<file path="src/rtl/cred_pkg.sv">
// Shared constants for the credential entry block: FSM encoding, digit capacity
// and the flag-kind codes driven by the unlock stage.
package cred_pkg;
  localparam int MAX_DIGITS = 8;

  localparam logic [1:0] ST_ENTRY     = 2'd0;
  localparam logic [1:0] ST_FLAG_WAIT = 2'd1;
  localparam logic [1:0] ST_LOCKOUT   = 2'd2;
  localparam logic [1:0] ST_RELEASE   = 2'd3;

  localparam logic FLAG_WRONG_PW = 1'b0;
  localparam logic FLAG_LOCKOUT  = 1'b1;

  typedef logic [3:0] nibble_t;
endpackage

</file>
<file path="src/rtl/credential_entry_if.sv">
// Bus between the unlock stage / switch panel (master) and credential_entry (slave).
interface credential_entry_if;
  import cred_pkg::*;

  nibble_t digit_sw;
  logic    btn_enter;
  logic    btn_back;
  logic    resetCount;
  logic    flag;
  logic    flagSelect;
  logic [3:0] inputCount;
  nibble_t userNameInput0, userNameInput1, userNameInput2, userNameInput3;
  nibble_t passwordInput0, passwordInput1, passwordInput2, passwordInput3;
  logic    flagResolve;
  logic    lockout_active;

  modport master (
    output digit_sw, btn_enter, btn_back, resetCount, flag, flagSelect,
    input  inputCount, userNameInput0, userNameInput1, userNameInput2, userNameInput3,
           passwordInput0, passwordInput1, passwordInput2, passwordInput3,
           flagResolve, lockout_active
  );

  modport slave (
    input  digit_sw, btn_enter, btn_back, resetCount, flag, flagSelect,
    output inputCount, userNameInput0, userNameInput1, userNameInput2, userNameInput3,
           passwordInput0, passwordInput1, passwordInput2, passwordInput3,
           flagResolve, lockout_active
  );
endinterface

</file>
<file path="src/rtl/btn_debounce.sv">
// Synchronises and debounces one raw push-button, emitting a single-cycle pulse
// on each accepted 0->1 transition.
module btn_debounce #(
  parameter logic [19:0] DEBOUNCE_CYCLES = 20'd1000000
) (
  input  logic clk,
  input  logic rst_n,
  input  logic raw,
  output logic pressed
);
  logic [1:0]  sync_q;
  logic        stable_q;
  logic [19:0] cnt_q;
  logic        pressed_q;
  logic        accept;

  // cnt_q counts consecutive samples that disagree with the accepted level
  assign accept = (sync_q[1] != stable_q) &&
                  (({1'b0, cnt_q} + 21'd1) >= {1'b0, DEBOUNCE_CYCLES});

  always_ff @(posedge clk or negedge rst_n) begin
    if (!rst_n) begin
      sync_q    <= 2'b00;
      stable_q  <= 1'b0;
      cnt_q     <= '0;
      pressed_q <= 1'b0;
    end else begin
      sync_q    <= {sync_q[0], raw};
      pressed_q <= 1'b0;
      if (sync_q[1] == stable_q) begin
        cnt_q <= '0;
      end else if (accept) begin
        stable_q  <= sync_q[1];
        cnt_q     <= '0;
        pressed_q <= sync_q[1];
      end else begin
        cnt_q <= cnt_q + 20'd1;
      end
    end
  end

  assign pressed = pressed_q;
endmodule

</file>
<file path="src/rtl/credential_entry.sv">
// Collects up to eight digits (4 username + 4 password) from switches and buttons,
// and handles wrong-password acknowledge and timed lockout for the unlock stage.
module credential_entry
  import cred_pkg::*;
#(
  parameter logic [19:0] DEBOUNCE_CYCLES = 20'd1000000,
  parameter logic [31:0] LOCKOUT_CYCLES  = 32'd500000000
) (
  input  logic clk,
  input  logic rst_n,
  credential_entry_if.slave bus
);
  logic        enter_p, back_p;
  logic        rc_q, rc_edge;
  logic [1:0]  state_q, state_d;
  logic [3:0]  count_q, count_d;
  logic [MAX_DIGITS-1:0][3:0] digits_q, digits_d;
  logic [31:0] lk_q, lk_d;
  logic        flag_resolve;
  logic [2:0]  last_idx;
  logic        lk_done;

  btn_debounce #(.DEBOUNCE_CYCLES(DEBOUNCE_CYCLES)) u_db_enter (
    .clk(clk), .rst_n(rst_n), .raw(bus.btn_enter), .pressed(enter_p)
  );
  btn_debounce #(.DEBOUNCE_CYCLES(DEBOUNCE_CYCLES)) u_db_back (
    .clk(clk), .rst_n(rst_n), .raw(bus.btn_back), .pressed(back_p)
  );

  assign rc_edge  = bus.resetCount & ~rc_q;
  assign last_idx = count_q[2:0] - 3'd1;
  assign lk_done  = ({1'b0, lk_q} + 33'd1) >= {1'b0, LOCKOUT_CYCLES};

  always_comb begin
    state_d      = state_q;
    count_d      = count_q;
    digits_d     = digits_q;
    lk_d         = lk_q;
    flag_resolve = 1'b0;
    // A resetCount edge wins over any button pulse in the same cycle
    if (rc_edge) begin
      count_d  = '0;
      digits_d = '0;
    end
    case (state_q)
      ST_ENTRY: begin
        if (bus.flag) begin
          state_d  = (bus.flagSelect == FLAG_LOCKOUT) ? ST_LOCKOUT : ST_FLAG_WAIT;
          count_d  = '0;
          digits_d = '0;
          lk_d     = '0;
        end else if (!rc_edge) begin
          if (enter_p && (count_q < 4'(MAX_DIGITS))) begin
            digits_d[count_q[2:0]] = bus.digit_sw;
            count_d                = count_q + 4'd1;
          end else if (back_p && (count_q != 4'd0)) begin
            digits_d[last_idx] = 4'd0;
            count_d            = count_q - 4'd1;
          end
        end
      end
      ST_FLAG_WAIT: begin
        if (!bus.flag) begin
          state_d = ST_ENTRY;
        end else if (enter_p) begin
          flag_resolve = 1'b1;
          state_d      = ST_RELEASE;
        end
      end
      ST_LOCKOUT: begin
        if (!bus.flag) begin
          state_d = ST_ENTRY;
          lk_d    = '0;
        end else if (lk_done) begin
          flag_resolve = 1'b1;
          lk_d         = '0;
          state_d      = ST_RELEASE;
        end else begin
          lk_d = lk_q + 32'd1;
        end
      end
      ST_RELEASE: begin
        if (!bus.flag) state_d = ST_ENTRY;
      end
      default: state_d = ST_ENTRY;
    endcase
  end

  always_ff @(posedge clk or negedge rst_n) begin
    if (!rst_n) begin
      state_q  <= ST_ENTRY;
      count_q  <= '0;
      digits_q <= '0;
      lk_q     <= '0;
      rc_q     <= 1'b0;
    end else begin
      state_q  <= state_d;
      count_q  <= count_d;
      digits_q <= digits_d;
      lk_q     <= lk_d;
      rc_q     <= bus.resetCount;
    end
  end

  // First entered digit is the username MSB nibble
  assign bus.inputCount     = count_q;
  assign bus.userNameInput3 = digits_q[0];
  assign bus.userNameInput2 = digits_q[1];
  assign bus.userNameInput1 = digits_q[2];
  assign bus.userNameInput0 = digits_q[3];
  assign bus.passwordInput3 = digits_q[4];
  assign bus.passwordInput2 = digits_q[5];
  assign bus.passwordInput1 = digits_q[6];
  assign bus.passwordInput0 = digits_q[7];
  assign bus.flagResolve    = flag_resolve;
  assign bus.lockout_active = (state_q == ST_LOCKOUT);
endmodule

</file>
<file path="src/flat_wrapper.sv">
// flat-port wrapper written by rule: the top's interface ports become plain ports
module credential_entry_flat import cred_pkg::*;
#(
  parameter logic [19:0] DEBOUNCE_CYCLES = 20'd1000000,
  parameter logic [31:0] LOCKOUT_CYCLES  = 32'd500000000
)
  (clk, rst_n, bus_digit_sw, bus_btn_enter, bus_btn_back, bus_resetCount, bus_flag, bus_flagSelect, bus_inputCount, bus_userNameInput0, bus_userNameInput1, bus_userNameInput2, bus_userNameInput3, bus_passwordInput0, bus_passwordInput1, bus_passwordInput2, bus_passwordInput3, bus_flagResolve, bus_lockout_active);
  credential_entry_if bus_i ();
  input  logic clk;
  input  logic rst_n;
  input wire logic [$bits(bus_i.digit_sw)-1:0] bus_digit_sw;
  input wire logic [$bits(bus_i.btn_enter)-1:0] bus_btn_enter;
  input wire logic [$bits(bus_i.btn_back)-1:0] bus_btn_back;
  input wire logic [$bits(bus_i.resetCount)-1:0] bus_resetCount;
  input wire logic [$bits(bus_i.flag)-1:0] bus_flag;
  input wire logic [$bits(bus_i.flagSelect)-1:0] bus_flagSelect;
  output wire logic [$bits(bus_i.inputCount)-1:0] bus_inputCount;
  output wire logic [$bits(bus_i.userNameInput0)-1:0] bus_userNameInput0;
  output wire logic [$bits(bus_i.userNameInput1)-1:0] bus_userNameInput1;
  output wire logic [$bits(bus_i.userNameInput2)-1:0] bus_userNameInput2;
  output wire logic [$bits(bus_i.userNameInput3)-1:0] bus_userNameInput3;
  output wire logic [$bits(bus_i.passwordInput0)-1:0] bus_passwordInput0;
  output wire logic [$bits(bus_i.passwordInput1)-1:0] bus_passwordInput1;
  output wire logic [$bits(bus_i.passwordInput2)-1:0] bus_passwordInput2;
  output wire logic [$bits(bus_i.passwordInput3)-1:0] bus_passwordInput3;
  output wire logic [$bits(bus_i.flagResolve)-1:0] bus_flagResolve;
  output wire logic [$bits(bus_i.lockout_active)-1:0] bus_lockout_active;
  assign bus_i.digit_sw = bus_digit_sw;
  assign bus_i.btn_enter = bus_btn_enter;
  assign bus_i.btn_back = bus_btn_back;
  assign bus_i.resetCount = bus_resetCount;
  assign bus_i.flag = bus_flag;
  assign bus_i.flagSelect = bus_flagSelect;
  assign bus_inputCount = bus_i.inputCount;
  assign bus_userNameInput0 = bus_i.userNameInput0;
  assign bus_userNameInput1 = bus_i.userNameInput1;
  assign bus_userNameInput2 = bus_i.userNameInput2;
  assign bus_userNameInput3 = bus_i.userNameInput3;
  assign bus_passwordInput0 = bus_i.passwordInput0;
  assign bus_passwordInput1 = bus_i.passwordInput1;
  assign bus_passwordInput2 = bus_i.passwordInput2;
  assign bus_passwordInput3 = bus_i.passwordInput3;
  assign bus_flagResolve = bus_i.flagResolve;
  assign bus_lockout_active = bus_i.lockout_active;
  credential_entry #(.DEBOUNCE_CYCLES(DEBOUNCE_CYCLES), .LOCKOUT_CYCLES(LOCKOUT_CYCLES)) u_core (.clk(clk), .rst_n(rst_n), .bus(bus_i));
endmodule
</file>
<file path="config.mk">
export PLATFORM = asap7
export DESIGN_NAME = credential_entry_flat
export DESIGN_NICKNAME = d
export VERILOG_FILES = /design/src/rtl/cred_pkg.sv /design/src/rtl/credential_entry_if.sv /design/src/rtl/btn_debounce.sv /design/src/rtl/credential_entry.sv /design/src/flat_wrapper.sv
export SDC_FILE = /design/constraint.sdc
export NUM_CORES = 1
export LEC_CHECK = 0
export ABC_AREA = 1
export ABC_CLOCK_PERIOD_IN_PS = 332
export BUFFER_PORTS_ARGS = -buffer_cell BUFx4_ASAP7_75t_R
export CAP_MARGIN = 20
export CORE_ASPECT_RATIO = 1.4
export CORE_MARGIN = 1
export CORE_UTILIZATION = 50
export CORNER = BC
export CTS_CLUSTER_DIAMETER = 8
export DETAILED_ROUTE_END_ITERATION = 10
export PLACE_DENSITY = 0.77
export SLEW_MARGIN = 20
export SYNTH_ARGS = -nofsm -noshare
export SYNTH_HDL_FRONTEND = slang
export SYNTH_SLANG_ARGS = --single-unit
</file>
<file path="constraint.sdc">
# times in ps, capacitances in fF
create_clock -name clk -period 332 [get_ports clk]
set_clock_uncertainty 10 [all_clocks]
set_input_delay 83 -clock clk [delete_from_list [all_inputs] [get_ports clk]]
set_output_delay 83 -clock clk [all_outputs]
set_load 1 [all_outputs]
</file>
Yosys cells after proc, flatten, opt, wreduce, memory -nomap -nowiden. Index checks and enable logic that the tools add are counted.

Order comparisons: 8. Bitwise gates (word level): 6. Reductions and logical operators: 13. Add/subtract/negate cells: 9. Muxes and demuxes: 42. Eq/ne operators: 11.

Operators by type and width (count): 32-bit 2-to-1 mux (9); 20-bit 2-to-1 mux (4); 32-bit case mux with 2 select lines (1); 20-bit by 1-bit adder with 21-bit output (second input constant) (2); 21-bit by 20-bit greater-or-equal comparator with 1-bit output (second input constant) (2); 20-bit by 1-bit adder with 20-bit output (second input constant) (2); 32-bit by 1-bit adder with 33-bit output (second input constant) (1); 33-bit by 29-bit greater-or-equal comparator with 1-bit output (second input constant) (1); 32-bit by 1-bit adder with 32-bit output (second input constant) (1); 32-bit bitwise AND (1); 32-bit bitwise mux (1); 4-bit 2-to-1 mux (8); 32-bit NOT (1); 4-bit demux with 3-bit select (2); 2-bit 2-to-1 mux (7); 3-bit by 4-bit less-than comparator with 1-bit output (second input constant) (2); 1-bit 2-to-1 mux (8); 2-bit case mux with 4 select lines (1); 3-bit by 1-bit greater-or-equal comparator with 1-bit output (second input constant) (2); 1-bit logical AND (6); 2-bit AND reduction (3); 4-bit by 1-bit adder with 4-bit output (second input constant) (1); 2-bit == test (second input constant) (2); 4-bit less-than comparator (second input constant) (1); 15 further kinds (20).

Register bits: 119. Word-level logic and storage cells: 109. Output and inout port bits: 38.

Depth between registers and ports, before layout. Gate-level depths: netlist of run 1.

Word-level depth: 12. Mapped depth: 15. Gate-level depth less buffers: 15.

By module. Synthesis of run 1 repeated with hierarchy kept, for this count alone.

Cells, all modules: 1014. Area, all modules: 131.803 um^2.

Modules (own cells, without submodules): credential_entry (times used 1, cells an instance 611, area an instance 76.326 um^2, seq. area each 25.777 um^2); btn_debounce (u_core.u_db_back) (times used 1, cells an instance 203, area an instance 28.606 um^2, seq. area each 9.098 um^2); btn_debounce (u_core.u_db_enter) (times used 1, cells an instance 200, area an instance 26.871 um^2, seq. area each 9.098 um^2).

Worst setup path before layout of run 1. No wires, ideal clock.

Path kind: flip-flop to output port. Start: reg u_core.lk_q[0]. End: out bus_flagResolve. Buffers on the path: 0. Data required time: 239.0 ps. Stages on the path, launching flop included: 13. Arrival: 248.2 ps. Slack: -9.2 ps. Cells stage by stage: DFFASRHQNx1 > NOR2x2 > NAND2x2 > NOR2x2 > NAND2x2 > NOR2x2 > XOR2x2 > NOR2x1 > NAND2x1 > NOR2x1 > AOI21x1 > AND3x1 > NOR2x1.

Word-level cells in the longest chain between the ends: 5.

Ends and longest elaborated chain: start, declared (RTL line credential_entry.sv:18) `logic [31:0] lk_q, lk_d;`; start signal, assigned (RTL line credential_entry.sv:100) `lk_q <= lk_d;`; 32-bit by 1-bit adder with 33-bit output (RTL line credential_entry.sv:32) `assign lk_done = ({1'b0, lk_q} + 33'd1) >= {1'b0, LOCKOUT_CYCLES};`; 33-bit by 29-bit greater-or-equal comparator with 1-bit output (RTL line credential_entry.sv:32); 1-bit 2-to-1 mux (RTL line credential_entry.sv:74) `end else if (lk_done) begin`; 1-bit 2-to-1 mux (RTL line credential_entry.sv:71) `if (!bus.flag) begin`; 1-bit case mux with 2 select lines (RTL line credential_entry.sv:45) `case (state_q)`; end, declared (RTL line flat_wrapper.sv:26) `output wire logic [$bits(bus_i.flagResolve)-1:0] bus_flagResolve;`.

No other way between the ends.

Worst setup path in the final report of run 1.
Start: reg u_core.lk_q[1]. End: out bus_flagResolve.

The elaborated chain is that of the path after synthesis.

==> results of run 1 <==
[stage by stage]
| stage | instances | hold WS, ps | power (uW) | setup slack, ps | area (um^2) |
|---|---|---|---|---|---|
| 6_report | 1257 | 13.3 | 1210 | -75.2 | 139 |
| 3_5_place_dp | 1220 | 21.2 | 637 | -15.1 | 133 |
| 2_1_floorplan | 981 | 20.8 | 604 | -6.26 | 120 |
| 5_1_grt | 1257 | 9.44 | 1250 | -87.4 | 139 |
| 4_1_cts | 1254 | 11.7 | 1210 | -77.7 | 138 |
| 3_3_place_gp | 1220 | 21.1 | 635 | -13.7 | 133 |
[metal layers]
metal	wire, um	track usage (%)
M5	48	2.35
M2	707	19.8
M4	178	2.55
M6	0	0
M7	0	0
M3	1190	20.9
[how the worst max path moves through the flow]
stage                                          start               to  slack (ps)
after floorplan           u_core.lk_q[0]$_DFFE_PN0P_  bus_flagResolve          -6
after global placement    u_core.lk_q[4]$_DFFE_PN0P_  bus_flagResolve         -14
after detailed placement  u_core.lk_q[4]$_DFFE_PN0P_  bus_flagResolve         -15
after CTS                 u_core.lk_q[3]$_DFFE_PN0P_  bus_flagResolve         -78
after global routing      u_core.lk_q[1]$_DFFE_PN0P_  bus_flagResolve         -87
final                     u_core.lk_q[1]$_DFFE_PN0P_  bus_flagResolve         -75
[power by group through the flow]
| stage | sequential [uW] | combinational, uW | clock [uW] |
|---|---|---|---|
| finish | 333 | 301 | 576 |
| global route | 333 | 316 | 602 |
| CTS | 333 | 299 | 582 |
| detailed placement | 340 | 298 | 0 |
| global placement | 339 | 296 | 0 |
| floorplan | 340 | 264 | 0 |
[cell usage in the layout (no fill, tap or decap), drive strengths merged, types with 20 or more instances in the layout]
master,count
OAI22,20
NOR2,108
OAI21,26
DFFASRHQN,116
XOR2,33
NAND2,67
BUF,169
INV,161
AND2,33
AO32,38
AO21,44
AND3,72
OA21,45
TIEHI,116
[sequential cells by signal, indices dropped and copies added, names as in the netlist, 2 cells and up]
| signal | flops |
|---|---|
| u_core.bus.passwordInput2 | 4 |
| u_core.state_q | 2 |
| u_core.lk_q | 29 |
| u_core.bus.userNameInput1 | 4 |
| u_core.u_db_back.cnt_q | 20 |
| u_core.u_db_enter.cnt_q | 20 |
| u_core.bus.userNameInput2 | 4 |
| u_core.bus.passwordInput0 | 4 |
| u_core.bus.userNameInput3 | 4 |
| u_core.bus.inputCount | 4 |
| u_core.bus.passwordInput3 | 4 |
| u_core.bus.passwordInput1 | 4 |
| u_core.u_db_enter.sync_q | 2 |
| u_core.bus.userNameInput0 | 4 |
| u_core.u_db_back.sync_q | 2 |
[cell families (layout without fill, tap and decap cells)]
kind of cell           after synthesis  in the layout  share of synthesized area (%)
AO/OA/AOI/OAI                      202            202                           19.7
XOR/XNOR                            43             43                           6.02
buffers and inverters              186            330                           8.62
flip-flops                         116            116                           38.4
other                                1            116                         0.0382
AND/OR/NAND/NOR                    318            318                           27.2
[worst register-to-register path, stage delays in order (launching register included)]
cell and delay (ps):
DFFASRHQNx1 48, NOR2x2 18, NAND2x2 20, NOR2x2 14, NAND2x2 18, NOR2x2 19
XOR2x2 30, NOR2x1 10, NAND2x1 11, NOR2x1 10, AOI21x1 11, BUFx3 16
NAND3x2 11, BUFx3 27, OAI22x1 18
[final cells by class]
cell class              instances  area [um^2]  share of cell area (%)
tie cells                     116         5.07                    3.66
clock buffers                  22         3.83                    2.77
inverters                     151         6.69                    4.83
flip-flops and latches        116         44.0                    31.7
multi-input cells             563         60.7                    43.8
well taps                     132         3.85                    2.78
repair buffers                147         13.6                    9.83
clock inverters                10        0.889                   0.641
[repair_timing]
action	4_1_cts	5_1_grt
setup buffers	2	3
gates resized for setup	1	2
pin swaps	10	6
setup endpoints to repair	1	1
==> reports/qor.csv, run 1 <==
stage,metric,value,unit
route,Iteration-0 DRC Markers,193,
setup_path,Setup crit end kind,output pin,
logic_synthesis,Netlist cell types,38,
layout,Util after Layout,61.1,%
setup_path,critical path peak fanout,5,
setup_path,Worst Setup Path Type,flop to output pin,
setup_path,WP buf/inv,1,
clocking,CTS HTree Levels,4,
layout,Fillers,1168,
timing,# setup viols final,1,
die,die area,294,um^2
min_path,Hold Path Depth,1,
die,Initial Util,50.4,%
timing,final worst setup slack,-75.2,ps
setup_path,r2r endpoint,u_core.lk_q[12]$_DFFE_PN0P_,
clocking,"Hold-fix buffers, CTS",0,
route,Vias,8124,
logic_synthesis,synthesized instance count,866,
timing,crit path time final,407,ps
die,die height,19.9,um
die,Ports,49,
die,core area,227,um^2
clocking,TritonCTS Buffers,17,
layout,nets@finish,1123,
setup_path,CP required,239,ps
logic_synthesis,dominant cell by count in the synthesized netlist,INVx1,
global_routing,first-pass GRT wire length,3.58,mm
setup_path,"delay-heaviest family, CP",simple AND/OR/NAND/NOR gates,
setup_path,arrival time worst endpoint,314,ps
outcome,status,"complete, but fails checks",
timing,Slew HR,60.5,%
min_path,type of the worst min-delay path,primary input to flop,
global_routing,vias in the first global route,7793,
pwr,LEAKAGE,0.0798,uW
route,DR vias/cell,6.46,
timing,fmax,2460,MHz
global_routing,grt total ovfl,0,
route,Antenna Nets Post-Route,0,
logic_synthesis,post-synthesis async set-or-reset flop share,100,%
logic_synthesis,post-synthesis sequential area ratio,38.4,%
flow_run,Max-Cap Viols,0,
timing,Final Max Tran Viols,0,
setup_path,reg2reg path depth,14,
logic_synthesis,cell taking the most area after synthesis,DFFASRHQNx1,
pwr,Psw,451,uW
route,wire per inst,1.69,um
route,TritonRoute pass-1 iters,4,
die,standard-cell rows,66,
global_routing,largest net degree at the start of global routing,59,
logic_synthesis,Mapped Area,114,um^2
setup_path,startpoint types,flop,
layout,Ant. Diodes,0,
clocking,clock root buffer master,BUFx4,
timing,Final Cycle Share,123,%
die,chip width,14.8,um
pwr,internal power,759,uW
clocking,clock buffer depth,2,
logic_synthesis,top-area cell type share of the netlist area,38.4,%
logic_synthesis,flop and latch count out of synthesis,116,
logic_synthesis,Syn Area/Cell,0.132,um^2
placed_design,gpl congestion,0.574,
clocking,TritonCTS Sinks,116,
pwr,power per cell area,8730,nW/um^2
placed_design,DP HPWL,1.60,mm
min_path,Worst Min Path Start,bus_resetCount,
setup_path,CP cell instances,NOR2x2 > NAND2x2 > NOR2x2 > NAND2x2 > NOR2x2 > XOR2x2 > NOR2x1 > NAND2x1 > NOR2x1 > AOI21x1 > AND3x1 > NOR2x1 > BUFx4f,
pwr,Clock power frac,47.6,%
layout,synth-to-layout area growth,21.1,%
min_path,Hold Path End,u_core.rc_q$_DFF_PN0_,
logic_synthesis,Syn. warnings,1,
pwr,Max rail drop VDD,0.00393,V
logic_synthesis,"top cells by area, synth","DFFASRHQNx1 38%, NOR2x1 7.5%, INVx1 5.6%",
pwr,switch share,37.3,%
setup_path,max incr delay on CP,48,ps
route,# DRC,0,
clocking,worst-skew pair later-pin latency,63,ps
timing,setup repair after global routing missed its margin,yes,
pwr,Seq pwr share,27.5,%
timing,actual slew at the worst max-slew pin,126,ps
clocking,CTS tree,done,
logic_synthesis,most instantiated cells after synthesis,"146 x INVx1, 116 x DFFASRHQNx1, 98 x NOR2x1",
setup_path,Critical-path top delay cell,DFFASRHQNx1,
timing,final hold vios,0,
pwr,power share of the combinational group,24.9,%
setup_path,RR Startpoint,u_core.lk_q[1]$_DFFE_PN0P_,
logic_synthesis,Synth Flop Type,DFFASRHQNx1,
outcome,failing checks,setup timing,
placed_design,port buffer count,48,
setup_path,r2r setup slk,23,ps
layout,share of cells above drive strength 1,30.1,%
clocking,Clock transition at path regs,13,ps
global_routing,Tot GR Track Use,9.42,%
route,Post-Route WL,2.12,mm
timing,Total Neg Setup Slack,-75.2,ps
setup_path,critical path depth in cells,13,
No activity file was read; power rests on OpenSTA's default activity.
==> run 2, diff against run 1 <==
--- a/config.mk
+++ b/config.mk
@@ -6,7 +6,7 @@
 export NUM_CORES = 1
 export LEC_CHECK = 0
 export ABC_AREA = 1
-export ABC_CLOCK_PERIOD_IN_PS = 332
+export ABC_CLOCK_PERIOD_IN_PS = 350
 export BUFFER_PORTS_ARGS = -buffer_cell BUFx4_ASAP7_75t_R
 export CAP_MARGIN = 20
 export CORE_ASPECT_RATIO = 1.4
@@ -19,4 +19,6 @@
 export SLEW_MARGIN = 20
 export SYNTH_ARGS = -nofsm -noshare
 export SYNTH_HDL_FRONTEND = slang
+export SYNTH_HIERARCHICAL = 1
+export SYNTH_MINIMUM_KEEP_SIZE = 0
 export SYNTH_SLANG_ARGS = --single-unit
==> constraint.sdc (replaced) <==
# times in ps, capacitances in fF
create_clock -name clk -period 350 [get_ports clk]
set_clock_uncertainty 10 [all_clocks]
set_input_delay 87.5 -clock clk [delete_from_list [all_inputs] [get_ports clk]]
set_output_delay 87.5 -clock clk [all_outputs]
set_load 1 [all_outputs]
==> run 2 against run 1 <==
Effect of this change:
- the flow still finishes with violations (setup timing)
- area after synthesis rose by 15%
- design area grew 13%
- final cell count increased by 11%
- register-to-register slack hardly changed
- count of clock-buffer cells in the layout grew 5
- routed wire length is 20% higher
- die area up 13%
- first-iteration DRC count shrank 9.8%
- largest cell class unchanged
==> reports/qor.csv, run 2 <==
stage,metric,value,unit,change
outcome,status,"complete, but fails checks",,
outcome,failing checks,setup timing,,
timing,crit path time final,407,ps,
pwr,LEAKAGE,0.0906,uW,+14%
layout,max reg flops,29,,unchanged
min_path,Hold Path Depth,1,,unchanged
clocking,"Hold-fix buffers, CTS",0,,unchanged
placed_design,DP HPWL,1.90,mm,+19%
die,standard-cell rows,70,,+6.1%
setup_path,RR Startpoint,u_core/lk_q[5]$_DFFE_PN0P_,,
layout,share of cells above drive strength 1,31.3,%,+1.2 points
logic_synthesis,"top cells by area, synth","DFFASRHQNx1 33%, NOR2x1 9.5%, NAND2x1 7.2%",,
logic_synthesis,dominant cell by count in the synthesized netlist,INVx1,,
route,wire per inst,1.82,um,+7.6%
route,Iteration-0 DRC Markers,174,,-9.8%
placed_design,Area after DPL,149,um^2,+11%
min_path,Worst Min Path Start,bus_btn_enter,,
logic_synthesis,Syn Area/Cell,0.130,um^2,-1.7%
layout,Final Cell Area,156,um^2,+13%
setup_path,Worst Setup Path Type,flop to output pin,,
clocking,TritonCTS Sinks,116,,unchanged
logic_synthesis,most instantiated cells after synthesis,"147 x INVx1, 143 x NOR2x1, 116 x DFFASRHQNx1",,
timing,setup repair after global routing missed its margin,yes,,
layout,multi-input logic area,77.2,um^2,+27%
clocking,clock buffer depth,2,,unchanged
placed_design,port buffer count,48,,unchanged
clocking,clock root buffer master,BUFx4,,
layout,Fillers,1335,,+14%
die,Initial Util,51.0,%,+0.63 points
timing,actual slew at the worst max-slew pin,165,ps,+38.5 ps
setup_path,r2r setup slk,24,ps,about the same
min_path,Hold Path End,u_core/u_db_enter/sync_q[0]$_DFF_PN0_,,
global_routing,vias in the first global route,8767,,+12%
timing,# setup viols final,1,,unchanged
layout,Top Registers,"u_core/lk_q: 29 flops, u_core/u_db_back/cnt_q: 20 flops, u_core/u_db_enter/cnt_q: 20 flops",,
clocking,Clock transition at path regs,11,ps,-2 ps
setup_path,crit path from,u_core/lk_q[5]$_DFFE_PN0P_,,
setup_path,critical path peak fanout,7,,+2
logic_synthesis,top-area cell type share of the netlist area,33.4,%,-5.0 points
logic_synthesis,post-synthesis sequential area ratio,33.4,%,-5.0 points
timing,Total Neg Setup Slack,-56.8,ps,+18.4 ps
route,TritonRoute pass-1 iters,4,,unchanged
setup_path,r2r endpoint,u_core/state_q[0]$_DFFE_PN0P_,,
route,# DRC,0,,unchanged
timing,fmax,2460,MHz,
route,Antenna Nets Post-Route,0,,unchanged
logic_synthesis,Mapped Area,132,um^2,+15%
logic_synthesis,post-synthesis async set-or-reset flop share,100,%,unchanged
layout,Ant. Diodes,0,,unchanged
global_routing,first-pass GRT wire length,4.15,mm,+16%
global_routing,grt total ovfl,0,,unchanged
timing,Slew HR,48.5,%,-12 points
setup_path,startpoint types,flop,,
die,die height,21.2,um,+6.6%
layout,"most common cell after layout, fill and taps aside",INVx1,,
pwr,total power,1220,uW,+0.85%
layout,most frequent cells in the layout,"146 x INVx1, 141 x NOR2x1, 116 x DFFASRHQNx1, 116 x TIEHIx1, 107 x NAND2x1",,
route,Vias,9182,,+13%
die,Ports,49,,unchanged
logic_synthesis,Syn. warnings,35,,+34
logic_synthesis,flop and latch count out of synthesis,116,,unchanged
global_routing,Tot GR Track Use,9.47,%,+0.044 points
route,DR vias/cell,6.56,,+1.6%
pwr,power per cell area,7820,nW/um^2,-10%
pwr,Max rail drop VDD,0.00362,V,-7.9%
layout,synth-to-layout area growth,18.5,%,
die,chip width,15.7,um,+6.3%
route,Post-Route WL,2.54,mm,+20%
placed_design,gpl congestion,0.560,,-2.5%
min_path,type of the worst min-delay path,primary input to flop,,
layout,register with the most flip-flops,u_core/lk_q,,
die,die area,333,um^2,+13%
flow_run,Max-Cap Viols,0,,unchanged
layout,nets@finish,1258,,+12%
clocking,CTS HTree Levels,4,,unchanged
logic_synthesis,cell taking the most area after synthesis,DFFASRHQNx1,,
clocking,TritonCTS Buffers,17,,unchanged
logic_synthesis,synthesized instance count,1014,,+17%
timing,Final Max Tran Viols,0,,unchanged
timing,final worst setup slack,-56.8,ps,+18.4 ps
clocking,CTS tree,done,,
layout,area occupied by registers,44.0,um^2,unchanged
timing,Final Cycle Share,116,%,
layout,Util after Layout,60.5,%,-0.59 points
logic_synthesis,Netlist cell types,41,,+7.9%
setup_path,arrival time worst endpoint,309,ps,-5 ps
setup_path,reg2reg path depth,15,,+1
clocking,worst-skew pair later-pin latency,64,ps,about the same
logic_synthesis,Synth Flop Type,DFFASRHQNx1,,
timing,final hold vios,0,,unchanged
setup_path,Setup crit end kind,output pin,,
setup_path,CP required,253,ps,+14 ps
die,core area,258,um^2,+14%
global_routing,largest net degree at the start of global routing,54,,-8.5%
-- run 2: cell types whose count changed in the layout (fill, tap and decap cells not counted), moves of 15 or more --
cell     before  now
NOR2x1       98  141
AND3x1       71   27
NAND2x2      10   25
NAND2x1      57  107
AND3x2        1   21
NOR2x2       10   41
-- run 2: worst max path at each step --
stage                                 end  slack [ps]  cells past startpoint
after floorplan           bus_flagResolve           4                     12
after global placement    bus_flagResolve          -3                     13
after detailed placement  bus_flagResolve          -7                     13
after CTS                 bus_flagResolve         -61                     14
after global routing      bus_flagResolve         -73                     14
final                     bus_flagResolve         -57                     14
-- run 2: logic make-up after synthesis --
group	share of synthesized area, %
AOI/OAI and AO/OA	18.1
buffers and inverters	8.17
DFF	33.4
other	0.0996
and+or+nand+nor	35.9
xor gates and xnor gates	4.39
-- run 2: timing repair --
action                     in CTS  in global routing
cloned                          0                  0
gates resized for setup         5                  2
setup endpoints to repair       1                  1
pin swaps                      20                  6
hold endpoints to repair        0                  0
setup buffers                   9                  9
-- run 2: layout make-up --
type	instances	area share, %
Sequential cell	116	28.2
Tap cell	140	2.61
Multi-Input combinational cell	700	49.5
Inverter	154	4.40
Timing Repair Buffer	142	8.60
Tie cell	116	3.25
Clock inverter	4	0.243
Clock buffer	27	3.27
-- run 2: where the power goes --
group	internal, uW	total, uW	switching, uW
logic	96.0	278	182
registers	300	313	12.7
clock network	409	630	221
-- run 2: metal layers --
| layer | vias to the layer above | wire length [um] | track usage [%] |
|---|---|---|---|
| M1 | 3620 | - | - |
| M2 | 5111 | 864 | 19.7 |
| M3 | 410 | 1460 | 21.7 |
| M4 | 41 | 178 | 2.17 |
| M5 | 0 | 40 | 1.98 |
| M6 | 0 | 0 | 0 |
| M7 | - | 0 | 0 |
-- run 2: metrics by stage --
stage | setup slack, ps | instances | hold WS [ps]
finish | -56.8 | 1399 | 18.1
global route | -72.8 | 1399 | 14.0
CTS | -61.0 | 1390 | 16.0
detailed placement | -7.42 | 1351 | 21.5
global placement | -3.39 | 1351 | 21.1
floorplan | 3.97 | 1127 | 20.8
-- run 2: worst max-delay path, cell delays in order (launching register included) --
cell	delay [ps]
DFFASRHQNx1	44
NOR2x1	18
NAND2x1	18
NOR2x2	21
BUFx6f	19
NAND3x2	13
NAND2x1	11
NAND3x1	13
INVx1	9
NAND2x1	10
NOR2x1	15
NAND3x2	12
AND3x1	20
NOR2x1	9
BUFx4f	14
==> run 3, diff against run 2 <==
--- a/config.mk
+++ b/config.mk
@@ -5,7 +5,6 @@
 export SDC_FILE = /design/constraint.sdc
 export NUM_CORES = 1
 export LEC_CHECK = 0
-export ABC_AREA = 1
 export ABC_CLOCK_PERIOD_IN_PS = 350
 export BUFFER_PORTS_ARGS = -buffer_cell BUFx4_ASAP7_75t_R
 export CAP_MARGIN = 20
==> run 3 against run 2 <==
Effect of this change:
- worst setup slack lost 22 ps
- sequential share of layout area is 6.1 points higher
- synthesized cell count shrank 23%
- sequential power down 6.4%
- count of clock-buffer cells in the layout down 3
- the run still ends with setup timing unresolved
- fmax fell by 5.0%
- via count is 12% lower
- combinational power down 65%
- flip-flop and latch count unchanged
- design area shrank 18%
- critical path depth fell by 5
- non-clock buffer count shrank 40
==> reports/qor.csv, run 3 <==
stage,metric,value,unit,change
outcome,status,"complete, but fails checks",,
outcome,failing checks,setup timing,,
global_routing,largest net degree at the start of global routing,87,,+61%
global_routing,vias in the first global route,7418,,-15%
placed_design,placed insts,1072,,-21%
logic_synthesis,most instantiated cells after synthesis,"116 x DFFASRHQNx1, 98 x INVx1, 44 x AO21x1",,
placed_design,Placement Setup Slack,-22.2,ps,-14.8 ps
die,die height,19.4,um,-8.5%
logic_synthesis,Mapped Area,108,um^2,-18%
setup_path,reg2reg path depth,9,,-6
layout,Util after Layout,60.1,%,-0.36 points
global_routing,Tot GR Track Use,9.16,%,-0.30 points
layout,multi-input logic area,56.1,um^2,-27%
route,Post-Route WL,2.08,mm,-18%
clocking,TritonCTS Sinks,116,,unchanged
logic_synthesis,cell taking the most area after synthesis,DFFASRHQNx1,,
logic_synthesis,flop and latch count out of synthesis,116,,unchanged
timing,Final Max Tran Viols,0,,unchanged
layout,max reg flops,29,,unchanged
layout,synth-to-layout area growth,18.6,%,about the same
logic_synthesis,synthesized instance count,778,,-23%
global_routing,grt total ovfl,0,,unchanged
timing,# setup viols final,1,,unchanged
route,Iteration-0 DRC Markers,269,,+55%
pwr,power per cell area,7910,nW/um^2,+1.1%
clocking,Clock transition at path regs,12,ps,about the same
layout,Top Registers,"u_core/lk_q: 29 flops, u_core/u_db_back/cnt_q: 20 flops, u_core/u_db_enter/cnt_q: 20 flops",,
layout,register with the most flip-flops,u_core/lk_q,,
setup_path,startpoint types,flop,,
setup_path,crit path from,u_core/lk_q[18]$_DFFE_PN0P_,,
logic_synthesis,largest family of logic cells by synthesized area,simple AND/OR/NAND/NOR gates,,
route,highest metal used,M5,,
layout,Fillers,1122,,-16%
logic_synthesis,adder-cell share of the synthesized area,0,%,unchanged
setup_path,CP endpoint,bus_flagResolve,,
route,M2 WL,698,um,-19%
clocking,TritonCTS Buffers,17,,unchanged
route,# DRC,0,,unchanged
clocking,CTS tree,done,,
die,die area,280,um^2,-16%
setup_path,r2r setup slk,1,ps,-23 ps
setup_path,arrival time worst endpoint,331,ps,+22 ps
clocking,clock root buffer master,BUFx4,,
logic_synthesis,XOR/XNOR share of the synthesized area,2.23,%,-2.2 points
route,TritonRoute pass-1 iters,4,,unchanged
logic_synthesis,Syn Area/Cell,0.139,um^2,+7.1%
route,wire length on M3,1.18,mm,-19%
layout,final std cells w/o fill,1108,,-21%
route,wire per inst,1.88,um,+3.5%
die,Initial Util,50.7,%,-0.35 points
timing,actual slew at the worst max-slew pin,121,ps,-44.4 ps
logic_synthesis,"top cells by area, synth","DFFASRHQNx1 41%, AO32x1 4.2%, INVx1 4.0%",,
timing,Slew HR,62.3,%,+14 points
clocking,clock buffer depth,2,,unchanged
timing,final worst setup slack,-78.3,ps,-21.6 ps
timing,setup repair after global routing missed its margin,yes,,
placed_design,gpl congestion,0.550,,-1.8%
setup_path,critical path peak fanout,5,,-2
timing,crit path time final,428,ps,+21.6 ps
global_routing,first-pass GRT wire length,3.46,mm,-17%
logic_synthesis,post-synthesis sequential area ratio,40.6,%,+7.2 points
die,standard-cell rows,64,,-8.6%
logic_synthesis,dominant cell by count in the synthesized netlist,DFFASRHQNx1,,
setup_path,CP required,253,ps,about the same
route,DR vias/cell,7.26,,+11%
layout,share of cells above drive strength 1,31.3,%,+0.032 points
clocking,worst-skew pair later-pin latency,62,ps,-2 ps
logic_synthesis,complex-gate fraction of the synthesized area,23.2,%,+5.1 points
pwr,Max rail drop VDD,0.00343,V,-5.3%
placed_design,port buffer count,48,,unchanged
layout,Ant. Diodes,0,,unchanged
die,Ports,49,,unchanged
logic_synthesis,Synth Flop Type,DFFASRHQNx1,,
logic_synthesis,post-synthesis async set-or-reset flop share,100,%,unchanged
logic_synthesis,Simple-Gate Fraction of Synth Area,26.2,%,-9.6 points
route,Antenna Nets Post-Route,0,,unchanged
clocking,CTS HTree Levels,4,,unchanged
pwr,LEAKAGE,0.0701,uW,-23%
timing,Final Cycle Share,122,%,+6.2 points
logic_synthesis,Syn. warnings,35,,unchanged
layout,nets@finish,978,,-22%
die,chip width,14.4,um,-8.1%
setup_path,Worst Setup Path Type,flop to output pin,,
timing,final hold vios,0,,unchanged
route,Vias,8048,,-12%
pwr,total power,1020,uW,-17%
setup_path,r2r endpoint,u_core/lk_q[11]$_DFFE_PN0P_,,
timing,fmax,2330,MHz,-5.0%
min_path,type of the worst min-delay path,primary input to flop,,
setup_path,Setup crit end kind,output pin,,
layout,area occupied by registers,44.0,um^2,unchanged
logic_synthesis,Netlist cell types,46,,+12%
die,core area,214,um^2,-17%
placed_design,DP HPWL,1.47,mm,-22%
logic_synthesis,top-area cell type share of the netlist area,40.6,%,+7.2 points
route,WL M4,156,um,-12%
flow_run,Max-Cap Viols,0,,unchanged
setup_path,RR Startpoint,u_core/lk_q[18]$_DFFE_PN0P_,,
layout,most frequent cells in the layout,"116 x DFFASRHQNx1, 116 x TIEHIx1, 98 x INVx1",,
==> run 3: cell types whose count changed after synthesis, sizes merged, moves of 14 or more <==
cell   delta
NAND3    -22
OAI22    -14
AOI21    -14
AND3     -15
AND4     +48
OR2      +14
INV      -56
AO21     -14
OAI21    -16
OR3      +38
OR4      +19
NOR2    -144
NAND2    -91
XOR2     -15
==> run 3: routing by layer <==
metal / GRT usage [%] / up-vias
M7: 0 / -
M6: 0 / 0
M5: 2.50 / 0
M4: 2.05 / 43
M3: 21.0 / 393
M2: 18.7 / 4524
M1: - / 3088
==> run 3: worst min-delay path by stage <==
stage | from | end | cells after the start
after floorplan | u_core/u_db_back/sync_q[0]$_DFF_PN0_ | u_core/u_db_back/sync_q[1]$_DFF_PN0_ | 1
after global placement | u_core/u_db_enter/sync_q[0]$_DFF_PN0_ | u_core/u_db_enter/sync_q[1]$_DFF_PN0_ | 1
after detailed placement | u_core/u_db_back/sync_q[0]$_DFF_PN0_ | u_core/u_db_back/sync_q[1]$_DFF_PN0_ | 1
after CTS | bus_resetCount | u_core/rc_q$_DFF_PN0_ | 1
after global routing | bus_btn_enter | u_core/u_db_enter/sync_q[0]$_DFF_PN0_ | 1
final | bus_btn_back | u_core/u_db_back/sync_q[0]$_DFF_PN0_ | 1
==> run 3: layout make-up <==
class,count,share of cell area [%]
clock buffer,24,3.76
clock inverter,8,0.556
inverter,98,3.34
multi-input combinational,516,43.7
sequential,116,34.2
tap,128,2.91
tie,116,3.95
timing repair buffer,102,7.58
==> run 3: critical path, stage by stage (launching register included) <==
cell and delay (ps):
DFFASRHQNx1 43, OR4x1 31, OR4x1 31, OR3x2 32, OR5x1 38, XNOR2x1 18, OR5x1 32, AOI211x1 12
OA21x2 20, BUFx6f 12
==> run 3: metrics by stage <==
step	area, um^2	TNS (ps)	hold WS [ps]
CTS	128	-84.1	16.0
floorplan	113	-64.7	20.8
global route	128	-143	13.9
global placement	122	-19.6	21.2
finish	128	-78.3	18.6
detailed placement	122	-22.2	21.2
==> run 3: repair_timing <==
item / 4_1_cts / 5_1_grt
setup buffers: 2 / 2
endpoints found under the setup margin: 2 / 16
hold buffers: 0 / 0
cloned: 0 / 0
pin swaps: 8 / 11
endpoints found under the hold margin: 0 / 0
gates resized for setup: 4 / 1
==> run 3: cell families (layout without fill, tap and decap cells) <==
logic type	after synthesis	after routing
AO/OA/AOI/OAI	208	208
XOR/XNOR	15	15
buffers and inverters	143	232
flip-flops	116	116
other	3	116
AND/OR/NAND/NOR	293	293
==> run 3: report_power, final <==
| group | leakage, uW | internal (uW) | switching (uW) | total, uW |
|---|---|---|---|---|
| registers | 0.0117 | 287 | 6.74 | 293 |
| logic | 0.0533 | 34.0 | 63.9 | 98.0 |
| clock network | 0.00512 | 398 | 226 | 624 |
